===== src/rtl/load_store_unit.sv =====
// Load/store unit: accepts one core memory request, aligns store data and
// strobes to a 32-bit word bus, runs a valid/ready request handshake, waits
// for read data and returns the sign- or zero-extended load result.
//
// Ports:
//   clk, rst                         clock, synchronous active-high reset
//   req_valid_i / req_ready_o        core request handshake (ready only in IDLE)
//   mem_wr_en_i, byte_en_i,
//   funct3_i, addr_i, wr_data_i      request fields, sampled on acceptance
//   bus_valid_o / bus_ready_i        bus request handshake
//   bus_we_o, bus_addr_o,
//   bus_wstrb_o, bus_wdata_o         bus request payload (word aligned)
//   bus_rvalid_i, bus_rdata_i        bus read response
//   done_o, err_o, rd_data_o         completion pulse, error flag, load result
module load_store_unit #(
    parameter int unsigned ADDR_WIDTH = 32
) (
    input  logic                  clk,
    input  logic                  rst,
    input  logic                  req_valid_i,
    output logic                  req_ready_o,
    input  logic                  mem_wr_en_i,
    input  logic [3:0]            byte_en_i,
    input  logic [2:0]            funct3_i,
    input  logic [ADDR_WIDTH-1:0] addr_i,
    input  logic [31:0]           wr_data_i,
    output logic                  bus_valid_o,
    input  logic                  bus_ready_i,
    output logic                  bus_we_o,
    output logic [ADDR_WIDTH-1:0] bus_addr_o,
    output logic [3:0]            bus_wstrb_o,
    output logic [31:0]           bus_wdata_o,
    input  logic                  bus_rvalid_i,
    input  logic [31:0]           bus_rdata_i,
    output logic                  done_o,
    output logic                  err_o,
    output logic [31:0]           rd_data_o
);

    localparam int unsigned DATA_WIDTH = 32;
    localparam int unsigned LANE_WIDTH = 16;

    typedef enum logic [1:0] {
        IDLE,
        ISSUE,
        WAIT_RSP,
        DONE
    } state_t;

    state_t state_q;
    state_t state_d;

    logic                  accept_c;
    logic                  req_err_c;
    logic                  capture_c;
    logic [3:0]            wstrb_c;
    logic [DATA_WIDTH-1:0] wdata_c;
    logic [LANE_WIDTH-1:0] lane_c;
    logic [DATA_WIDTH-1:0] load_c;

    logic [1:0]            off_q;
    logic [2:0]            funct3_q;

    // Request legality: size encoding plus natural alignment
    always_comb begin
        req_err_c = 1'b0;
        unique case (byte_en_i)
            4'b0001: req_err_c = 1'b0;
            4'b0011: req_err_c = addr_i[0];
            4'b1111: req_err_c = (addr_i[1:0] != 2'b00);
            default: req_err_c = 1'b1;
        endcase
    end

    // Store alignment: strobes shifted to the byte offset, data replicated per lane
    always_comb begin
        wstrb_c = mem_wr_en_i ? 4'(byte_en_i << addr_i[1:0]) : 4'b0000;
        unique case (byte_en_i)
            4'b0001: wdata_c = {4{wr_data_i[7:0]}};
            4'b0011: wdata_c = {2{wr_data_i[15:0]}};
            default: wdata_c = wr_data_i;
        endcase
    end

    // Load extraction: only the low half-word of the shifted lane is ever needed
    always_comb begin
        lane_c = LANE_WIDTH'(bus_rdata_i >> {off_q, 3'b000});
        unique case (funct3_q)
            3'b000:  load_c = {{24{lane_c[7]}}, lane_c[7:0]};
            3'b001:  load_c = {{16{lane_c[15]}}, lane_c[15:0]};
            3'b010:  load_c = bus_rdata_i;
            3'b100:  load_c = {24'h000000, lane_c[7:0]};
            3'b101:  load_c = {16'h0000, lane_c[15:0]};
            default: load_c = {24'h000000, lane_c[7:0]};
        endcase
    end

    // Next-state logic
    always_comb begin
        state_d   = state_q;
        accept_c  = 1'b0;
        capture_c = 1'b0;
        unique case (state_q)
            IDLE: begin
                if (req_valid_i) begin
                    accept_c = 1'b1;
                    state_d  = req_err_c ? DONE : ISSUE;
                end
            end
            ISSUE: begin
                if (bus_ready_i) begin
                    state_d = bus_we_o ? DONE : WAIT_RSP;
                end
            end
            WAIT_RSP: begin
                if (bus_rvalid_i) begin
                    capture_c = 1'b1;
                    state_d   = DONE;
                end
            end
            DONE: begin
                state_d = IDLE;
            end
            default: begin
                state_d = IDLE;
            end
        endcase
    end

    // State, request registers and registered outputs (decoded from next state)
    always_ff @(posedge clk) begin
        if (rst) begin
            state_q     <= IDLE;
            req_ready_o <= 1'b1;
            bus_valid_o <= 1'b0;
            bus_we_o    <= 1'b0;
            bus_addr_o  <= '0;
            bus_wstrb_o <= 4'b0000;
            bus_wdata_o <= '0;
            done_o      <= 1'b0;
            err_o       <= 1'b0;
            rd_data_o   <= '0;
            off_q       <= 2'b00;
            funct3_q    <= 3'b000;
        end else begin
            state_q     <= state_d;
            req_ready_o <= (state_d == IDLE);
            bus_valid_o <= (state_d == ISSUE);
            done_o      <= (state_d == DONE);
            // Error can only be flagged when entering DONE straight from IDLE
            err_o       <= accept_c && req_err_c;
            if (accept_c && !req_err_c) begin
                bus_we_o    <= mem_wr_en_i;
                bus_addr_o  <= {addr_i[ADDR_WIDTH-1:2], 2'b00};
                bus_wstrb_o <= wstrb_c;
                bus_wdata_o <= wdata_c;
                off_q       <= addr_i[1:0];
                funct3_q    <= funct3_i;
            end
            if (capture_c) begin
                rd_data_o <= load_c;
            end
        end
    end

endmodule


===== config.mk =====
export PLATFORM = asap7
export DESIGN_NAME = load_store_unit
export DESIGN_NICKNAME = d
export VERILOG_FILES = /design/src/rtl/load_store_unit.sv
export SDC_FILE = /design/constraint.sdc
export NUM_CORES = 1
export LEC_CHECK = 0
export ABC_AREA = 1
export CORE_MARGIN = 1.2
export CORE_UTILIZATION = 45
export CORNER = TC
export DETAILED_ROUTE_END_ITERATION = 6
export DONT_BUFFER_PORTS = 1
export GPL_TIMING_DRIVEN = 0
export HOLD_SLACK_MARGIN = 12.0
export RECOVER_POWER = 100
export SYNTH_ARGS = -nofsm -noshare
export SYNTH_HDL_FRONTEND = slang
export SYNTH_SLANG_ARGS = --single-unit

===== constraint.sdc =====
# times in ps, capacitances in fF
create_clock -name clk -period 340 [get_ports clk]
set_input_delay 0 -clock clk [delete_from_list [all_inputs] [get_ports clk]]
set_output_delay 0 -clock clk [all_outputs]
set_load 5 [all_outputs]

# [Yosys cells after proc, flatten, opt, wreduce, memory -nomap -nowiden]
# Cells that the tools add are included.
# W data, S select, Z words.
[word_totals] word_cells=46 ff_bits=110 output_inout_bits=105
[op_classes] n_mux=14 n_shift=2 eq_ne=11 n_reduce_logical=7
[ops] cell="$pmux W32 S4" count=1
[ops] cell="$pmux W32 S2" count=1
[ops] cell="$shr A32 B5 Y16" count=1
[ops] cell="$mux W2" count=4
[ops] cell="$pmux W2 S4" count=1
[ops] cell="$eq A2 B2 Y1 const B" count=3
[ops] cell="$mux W1" count=5
[ops] cell="$eq A2 B1 Y1 const B" count=2
[ops] cell="$eq A4 B1 Y1 const B" count=1
[ops] cell="$eq A4 B2 Y1 const B" count=1
[ops] cell="$eq A4 B4 Y1 const B" count=1
[ops] cell="$logic_not A2 Y1" count=2
[ops] cell="$mux W4" count=1
[ops] cell="$shl A4 B2 Y4" count=1
[ops] cell="$eq A3 B1 Y1 const B" count=1
[ops] cell="$eq A3 B2 Y1 const B" count=1
[ops] cell="$eq A3 B3 Y1 const B" count=1
[ops] cell="$logic_not A3 Y1" count=1
[ops] cell="$pmux W1 S3" count=1
[ops] cell="$logic_and A1 B1 Y1" count=2
[ops] cell="$reduce_bool A2 Y1" count=1
[ops] cell="$logic_not A1 Y1" count=1

# [Logic depth before layout (Yosys ltp)]
# Gate-level depths: netlist (run 1).
[logic_depth] word_depth=6 mapped_depth=9 ltp_nobuf=8

# [Worst setup path after synthesis (run 1)]
# Ideal clock, no wire load.
[synth_timing] path_kind="register to register" from="register off_q[0]" to="register rd_data_o[28]" setup_time_ps=21.1 required_time_ps=318.9 path_slack_ps=58.9 stages_incl_launch_ff=7 arrival_ps=260.0 path_cell_list="DFFHQNx1 -> BUFx2 -> NAND2x1 -> OAI22x1 -> BUFx2 -> AOI22x1 -> AOI21x1"
[synth_via] elab_chain_len=2
[synth_rtl] element="start, declared" line="61" text="logic [1:0] off_q;"
[synth_rtl] element="start signal, assigned" line="157" text="off_q <= addr_i[1:0];"
[synth_rtl] element="$shr A32 B5 Y16" line="87" text="lane_c = LANE_WIDTH'(bus_rdata_i >> {off_q, 3'b000});"
[synth_rtl] element="$pmux W32 S4" line="88" text="unique case (funct3_q)"
[synth_rtl] element="end signal, assigned" line="161" text="rd_data_o <= load_c;"
[synth_rtl] element="end, declared" line="37" text="output logic [31:0] rd_data_o"
# Every way passes these cells.
# A chain may end at the register's enable or synchronous reset.

# [Final worst setup path (run 1)]
[layout_timing] from="register off_q[0]" to="register rd_data_o[22]"
# The elaborated chain is that of the path after synthesis.

==> results of run 1 <==
[critical path: stages, from the launching register on]
cell and delay, ps:
DFFHQNx1 54, BUFx2 35, NAND2x1 44, OAI22x1 69, BUFx2 59, AOI22x1 18, AOI21x1 15, BUFx2 20
[repair_timing]
item / 4_1_cts / 5_1_grt
resized for setup: 0 / 2
endpoints found under the hold margin: 110 / 103
setup endpoints to repair: 0 / 2
hold buffers: 195 / 233
[routing by layer]
metal	GRT usage [%]	vias up	wire, µm
M1	-	3559	-
M2	19.4	4844	1010
M3	20.4	517	1490
M4	4.11	126	272
M5	3.50	0	146
M6	0	0	0
M7	0	-	0
[through the flow]
stage / worst slack (ps) / util, % / instance area (µm²) / instances / power, mW
5_1_grt: 2.47 / 60.8 / 152 / 1396 / 1.02
3_3_place_gp: 29.0 / 47.5 / 119 / 952 / 0.708
2_1_floorplan: 58.9 / - / 115 / 836 / 0.684
6_report: 10.6 / 60.8 / 152 / 1396 / 0.992
4_1_cts: 6.65 / 54.0 / 135 / 1163 / 0.949
3_5_place_dp: 26.6 / 47.5 / 119 / 952 / 0.711
[where the power goes]
| group | switching (mW) | internal [mW] | total (mW) |
|---|---|---|---|
| clock network | 0.142 | 0.0680 | 0.210 |
| registers | 0.00765 | 0.409 | 0.417 |
| logic | 0.237 | 0.128 | 0.365 |
[registers in the layout, summed over array words and instances, names as in the netlist]
name	cells
req_ready_o	1
state_q	2
bus_addr_o	30
bus_valid_o	1
bus_wstrb_o	4
rd_data_o	32
off_q	2
done_o	1
err_o	1
funct3_q	3
bus_wdata_o	32
bus_we_o	1
[how the worst min path moves through the flow]
stage / startpoint / endpoint / slack, ps / cells past startpoint
after floorplan: bus_rdata_i[8] / rd_data_o[8] / 8 / 2
after global placement: bus_rdata_i[17] / rd_data_o[17] / 9 / 2
after detailed placement: bus_rdata_i[15] / rd_data_o[15] / 9 / 2
after CTS: bus_rdata_i[27] / rd_data_o[27] / -52 / 3
after global routing: addr_i[28] / bus_addr_o[28] / -27 / 4
final: addr_i[28] / bus_addr_o[28] / -26 / 4
[layout by cell type (no fill, tap or decap), types with 6 or more instances in the layout]
cell      count
DFFHQNx1    110
AOI22x1      24
AOI21x1     107
BUFx2       481
NAND3x1      27
OAI22x1       9
NAND3x2      70
BUFx4        10
BUFx12f       7
NAND2x1      26
AO21x1       50
INVx1       153
AND2x2        6
NOR2x1       26
OA21x2       10
OAI21x1     123
BUFx6f        6
[kinds of logic after synthesis]
kind of cell	count (synthesis)	share of synthesized area, %
flip-flops	110	27.9
AO/OA/AOI/OAI	325	32.4
AND/OR/NAND/NOR	169	27.4
other	1	0.0380
buffers and inverters	230	12.3
[layout make-up]
cell class                 count  area (µm²)  share of cell area (%)
tap                          116        3.38                    2.23
multi-input combinational    494        68.9                    45.4
clock inverter                 5       0.700                   0.462
tie                            2      0.0875                  0.0577
clock buffer                  11        1.15                   0.760
sequential                   110        32.1                    21.2
buffer                        72        7.12                    4.69
timing repair buffer         428        31.2                    20.6
inverter                     158        7.00                    4.62
==> metrics.cfg, run 1 <==
[run_status]
outcome=complete, but fails checks
violations=negative hold slack

[cts]
cts_setup_buffers=0
clock-sinks=110
clkTransAtPathRegs_ps=33
clkLatencyLatePin_ps=69
cts_buffers=9
cts_buffer_depth=2
cts-root-buf=BUFx4
tritoncts=built
h-tree-depth=3

[logic_synthesis]
yosys_warnings=1
synth.area.top_cells=DFFHQNx1, NAND3x2, OAI21x1
synth_ff_type=DFFHQNx1
synth_top_area_cell=DFFHQNx1
netlist_instances=835
synth-seq-area-share_pct=27.9
ys_types=30
synth.most_common_cell=INVx1
syn_area_um2=115
yosysTopAreaCellShare_pct=27.9
async_flop_share_pct=0
ys_seq_elements=110
synth_top_cells_by_count=INVx1, OAI21x1, DFFHQNx1, AOI21x1, NAND3x2
syn_avg_cell_area_um2=0.138

[grt]
grt_pass1_vias=7914
grt_pass1_wl_mm=4.20
grt-ovfl-total=0
track_usage_pct=9.74
grt_max_degree=19

[critical_path]
cp_data_arrival_time_ps=390
crit_path_end_kind=flop
reg2reg_slack_ps=11
reg2reg_to=rd_data_o[22]
worstReg2RegStart=off_q[0]
path_class=flop to flop
rr_worst_depth=7
startpoint_type=flop
crit_path_end=rd_data_o[22]
startpoint=off_q[0]
required_ps=400
critPathMaxFanout=10

[finish]
final_nets=1384
syn2layout_area_growth_pct=31.7
n_antenna_cell=0
drive_gt1_share_pct=47.8
fillCellCount=1291

[sta]
worstMarginPinSlew_ps=129
finalClockSkew_ps=4.22
whs_ps=-25.6
rsz0062_at_grt=false
finalCriticalPeriod_ps=329
fmax_ghz=3.04
setup_tns_ps=0
relSlewSlack_pct=59.6
finalSetupViolCount=0
hold_viol=31
final.period_utilization_pct=96.9
report.final.slew_viol_count=0

[floorplanning]
die_h_um=18.4
die-area_um2=338
fp-row-count=58
core_um2=249
initial_core_util_pct=46.2
num_io_pins=214
fp.dieW_um=18.4

[placed_design]
dp_hpwl_mm=2.17
routabilityCongestion=0.545
port_buffers=0

[detailed_routing]
dr.pass1.iters=4
wl_mm=2.92
drc=0
vias=9046
wire_per_inst_um=2.09
viasPerCell=6.48
drt_iter0_drc=63
ant_nets=0

[pwr]
p_leak_nw=138
vdd_drop_max_uv=2930
power.density_nw_per_um2=6540

[run]
cap_viol_max_count=0

[hold_path]
hold_class=primary input to flop

No activity file was read; power rests on OpenSTA's default activity.
==> run 2: changes to the inputs <==
- CORE_ASPECT_RATIO: not set -> 0.9
==> run 2 against run 1 <==
Effect of this change: the flow still finishes with violations (negative hold slack); final area rose by 0.46%; cell count down 0.50%; clock-buffer cell count rose by 1; worst setup slack better by 2.3 ps; first-iteration DRC count rose by 100%; critical path depth unchanged; critical path type unchanged; sequential share of layout area is 0.097 points lower.
==> metrics.cfg, run 2 (same netlist as run 1, synthesis figures left out) <==
[critical_path]
worstReg2RegStart=off_q[0]
cp_data_arrival_time_ps=386
reg2reg_to=rd_data_o[28]
path_buf_inv=3
required_ps=399
rr_worst_depth=7
crit_chain=BUFx2, NAND2x1, OAI22x1, BUFx2, AOI22x1, BUFx2, AOI21x1
startpoint_type=flop
critPathMaxFanout=10
reg2reg_slack_ps=13
critical_path.top_delay_family=buffers and inverters
cpMaxStageDelayCell=OAI22x1
crit_path_end_kind=flop
path_common_cell=BUFx2
path_class=flop to flop
slowest_delay_ps=66

[sta]
fmax_ghz=3.06
finalClockSkew_ps=5.47
rsz0062_at_grt=false
finalSetupViolCount=0
finalCriticalPeriod_ps=327
final.period_utilization_pct=96.2
relSlewSlack_pct=59.7
whs_ps=-19.7
report.final.slew_viol_count=0
setup_tns_ps=0
worstMarginPinSlew_ps=129
hold_viol=29

[detailed_routing]
wire_per_inst_um=2.11
wl_mm=2.94
drc=0
vias=9096
wl_m2_mm=1.07
viasPerCell=6.55
dr.pass1.iters=3
dr_wl_m4_um=312
dr_wl_m3_mm=1.44
ant_nets=0
drt_iter0_drc=126

[grt]
grt_pass1_vias=7869
track_usage_pct=9.78
grt_max_degree=20
grt_pass1_wl_mm=4.17
grt-ovfl-total=0

[cts]
cts_buffer_depth=2
tritoncts=built
h-tree-depth=3
cts_buffers=9
cts-root-buf=BUFx4
clkLatencyLatePin_ps=69
clock-sinks=110
clkTransAtPathRegs_ps=35

[placed_design]
placed_cell_area_um2=118
routabilityCongestion=0.561
port_buffers=0
dp_hpwl_mm=2.14

[pwr]
p_leak_nw=139
p_clk_share_pct=25.8
power_frac_seq_pct=39.5
p_sw_uw=391
p_sw_share_pct=37.1
intPower_uw=664
p_total_mw=1.05
vdd_drop_max_uv=2910
power.share.combinational_pct=34.6
power.density_nw_per_um2=6920

[floorplanning]
num_io_pins=214
core_um2=249
die_h_um=17.6
fp.dieW_um=19.3
initial_core_util_pct=46.2
die-area_um2=338
fp-row-count=55

[finish]
drive_gt1_share_pct=47.7
largestRegisters=bus_wdata_o (32), rd_data_o (32), bus_addr_o (30)
finalInstanceArea_um2=152
final_cell_mix=BUFx2, INVx1, OAI21x1
final_nets=1383
layout_commonest_cell=BUFx2
syn2layout_area_growth_pct=32.3
n_antenna_cell=0

[hold_path]
whs_endpoint=bus_wdata_o[3]
hold_depth=4
hold_class=primary input to flop
min-delay-start=wr_data_i[3]

[run]
cap_viol_max_count=0

[run_status]
violations=negative hold slack
outcome=complete, but fails checks

run 2: through the flow:
stage / utilization (%) / std cells / setup slack [ps]
6_report: 61.1 / 1389 / 12.9
5_1_grt: 61.1 / 1389 / 3.21
4_1_cts: 54.3 / 1157 / 4.44
3_5_place_dp: 47.5 / 946 / 24.5
3_3_place_gp: 47.5 / 946 / 30.2
2_1_floorplan: - / 836 / 58.9
run 2: per-layer routing:
metal | global-route usage [%] | part of all wire, %
M5 | 2.50 | 3.8
M6 | 0 | 0
M7 | 0 | 0
M3 | 19.7 | 49
M2 | 21.0 | 36
M4 | 4.54 | 11
run 2: worst max path at each step:
stage / start / endpoint / cells past startpoint
2_1_floorplan: off_q[0] / rd_data_o[28] / 6
3_3_place_gp: state_q[0] / bus_addr_o[20] / 7
3_5_place_dp: state_q[0] / bus_addr_o[7] / 7
4_1_cts: state_q[1] / bus_wdata_o[25] / 8
5_1_grt: off_q[0] / rd_data_o[29] / 7
6_report: off_q[0] / rd_data_o[28] / 7
run 2: area by class of cell:
| cell class | instances | area, µm² |
|---|---|---|
| clock buffers | 12 | 2.00 |
| clock inverters | 4 | 0.860 |
| fillers | 1269 | 97.1 |
| plain buffers | 72 | 7.07 |
| repair buffers | 427 | 31.1 |
| well taps | 110 | 3.21 |
| multi-input cells | 494 | 68.9 |
| flip-flops and latches | 110 | 32.1 |
| inverters | 158 | 6.98 |
| tie cells | 2 | 0.0875 |
run 2: worst min-delay path, delay by kind of cell:
kind	cells	cell delay [ps]
buffers and inverters	2	41
and+or+nand+nor	1	16
AOI/OAI and AO/OA	1	8
run 2: power by group through the flow:
| stage | Combinational (mW) | Clock (mW) | Sequential, mW |
|---|---|---|---|
| 6_report | 0.365 | 0.273 | 0.417 |
| 5_1_grt | 0.381 | 0.285 | 0.418 |
| 3_5_place_dp | 0.277 | 0 | 0.434 |
| 3_3_place_gp | 0.273 | 0 | 0.434 |
| 4_1_cts | 0.323 | 0.276 | 0.417 |
| 2_1_floorplan | 0.251 | 0 | 0.433 |
run 2: what timing repair did:
item                                   CTS  global route
setup buffers                            0             0
gates resized for setup                  0             1
endpoints found under the hold margin  110           105
setup endpoints to repair                0             2
hold buffers                           195           232
==> run 3: changes to the inputs <==
- clock period: 340 -> 360 ps (I/O delays scaled with it)
==> run 3 against run 2 <==
Effect of this change: the run still ends with negative hold slack unresolved; clock skew is 0.43 ps lower; global-route usage hardly changed; cell count stayed put; routed wire length is 0.14% lower; critical path type unchanged; largest cell class unchanged.
==> metrics.cfg, run 3 (same netlist as run 1, synthesis figures left out) <==
[finish]
syn2layout_area_growth_pct=32.3
finalInstanceArea_um2=152
final_cell_mix=BUFx2, INVx1, OAI21x1
largestRegisters=bus_wdata_o (32), rd_data_o (32), bus_addr_o (30)
layout_commonest_cell=BUFx2
final_nets=1383
drive_gt1_share_pct=47.6
n_antenna_cell=0

[pwr]
p_sw_uw=369
vdd_drop_max_uv=2750
p_clk_share_pct=25.9
intPower_uw=626
power_frac_seq_pct=39.6
p_sw_share_pct=37.1
p_leak_nw=141
p_total_uw=995
power.share.combinational_pct=34.5
power.density_nw_per_um2=6540

[critical_path]
cp_data_arrival_time_ps=404
required_ps=421
path_class=flop to flop
startpoint_type=flop
crit_path_end_kind=flop
critPathMaxFanout=10

[grt]
track_usage_pct=9.79
grt_pass1_vias=7875
grt_max_degree=20
grt-ovfl-total=0
grt_pass1_wl_mm=4.17

[cts]
clock-sinks=110
h-tree-depth=3
clkLatencyLatePin_ps=69
cts_buffers=9
cts-root-buf=BUFx4
tritoncts=built
cts_setup_buffers=0
cts_buffer_depth=2
clkTransAtPathRegs_ps=37

[detailed_routing]
drc=0
dr.pass1.iters=4
viasPerCell=6.54
ant_nets=0
dr_wl_m4_um=330
vias=9080
drt_iter0_drc=135
wl_mm=2.93
wl_m2_mm=1.06
wire_per_inst_um=2.11
dr_wl_m3_mm=1.43

[sta]
finalClockSkew_ps=5.04
setup_ws_ps=17.2
setup_tns_ps=0
rsz0062_at_grt=false
whs_ps=-19.0
worstMarginPinSlew_ps=129
finalCriticalPeriod_ps=343
final.period_utilization_pct=95.2
relSlewSlack_pct=59.8
hold_viol=36
finalSetupViolCount=0
fmax_ghz=2.92
report.final.slew_viol_count=0

[placed_design]
routabilityCongestion=0.561
post-place-ws_ps=44.5
placed_cell_area_um2=118
dp_hpwl_mm=2.14
port_buffers=0

[floorplanning]
fp.dieW_um=19.3
num_io_pins=214
die-area_um2=338
die_h_um=17.6
fp-row-count=55
core_um2=249
initial_core_util_pct=46.2

[hold_path]
hold_class=primary input to flop

[run_status]
outcome=complete, but fails checks
violations=negative hold slack

[run]
cap_viol_max_count=0

[run 3: cell count changes in the layout (fill, tap and decap cells not counted)]
cell and change:
INVx1 +1, INVx2 -1, BUFx3 -1, BUFx2 +1
[run 3: path summary, 6_finish.rpt]
path | start | to | slack [ps] | cells after the start
worst max-delay path | off_q[0] | rd_data_o[24] | 17 | 8
worst min-delay path | bus_rdata_i[14] | rd_data_o[14] | -19 | 5
worst max register to register | off_q[0] | rd_data_o[24] | 17 | 8
worst min register to register | rd_data_o[30] | rd_data_o[30] | 66 | 2
[run 3: worst max-delay path, cell delays in order (launching register included)]
cell	delay (ps)
DFFHQNx1	55
BUFx2	35
NAND2x1	43
OAI22x1	67
BUFx2	59
AOI22x1	15
BUFx2	25
AOI21x1	12
BUFx2	21
[run 3: cell type report]
| type | instances | area, µm² |
|---|---|---|
| tie cells | 2 | 0.0875 |
| multi-input cells | 494 | 68.9 |
| clock buffers | 12 | 2.00 |
| clock inverters | 4 | 0.860 |
| repair buffers | 427 | 31.1 |
| plain buffers | 72 | 7.06 |
| inverters | 158 | 6.97 |
| well taps | 110 | 3.21 |
| fillers | 1274 | 97.1 |
| flip-flops and latches | 110 | 32.1 |
[run 3: metrics by stage]
stage	cells	util, %	hold WS (ps)
final	1389	61.1	-19.0
after floorplan	836	-	7.86
after global routing	1389	61.1	-19.8
after CTS	1156	54.3	-52.1
after detailed placement	946	47.5	9.03
after global placement	946	47.5	8.79
[run 3: power by group through the flow]
stage	clock, mW	sequential (mW)	combinational [mW]
4_1_cts	0.260	0.394	0.304
6_report	0.258	0.394	0.343
3_3_place_gp	0	0.410	0.258
2_1_floorplan	0	0.409	0.237
3_5_place_dp	0	0.410	0.261
5_1_grt	0.269	0.395	0.358
[run 3: routing by layer]
layer	vias to the layer above	GRT usage (%)	share of wire, %
M1	3559	-	-
M2	4846	20.9	36
M3	557	19.7	49
M4	118	4.58	11
M5	0	2.50	4.0
M6	0	0	0
M7	-	0	0
[run 3: repair_timing]
item	in CTS	in global routing
resized for setup	0	0
setup endpoints to repair	0	0
endpoints found under the hold margin	110	109
hold buffers	194	233
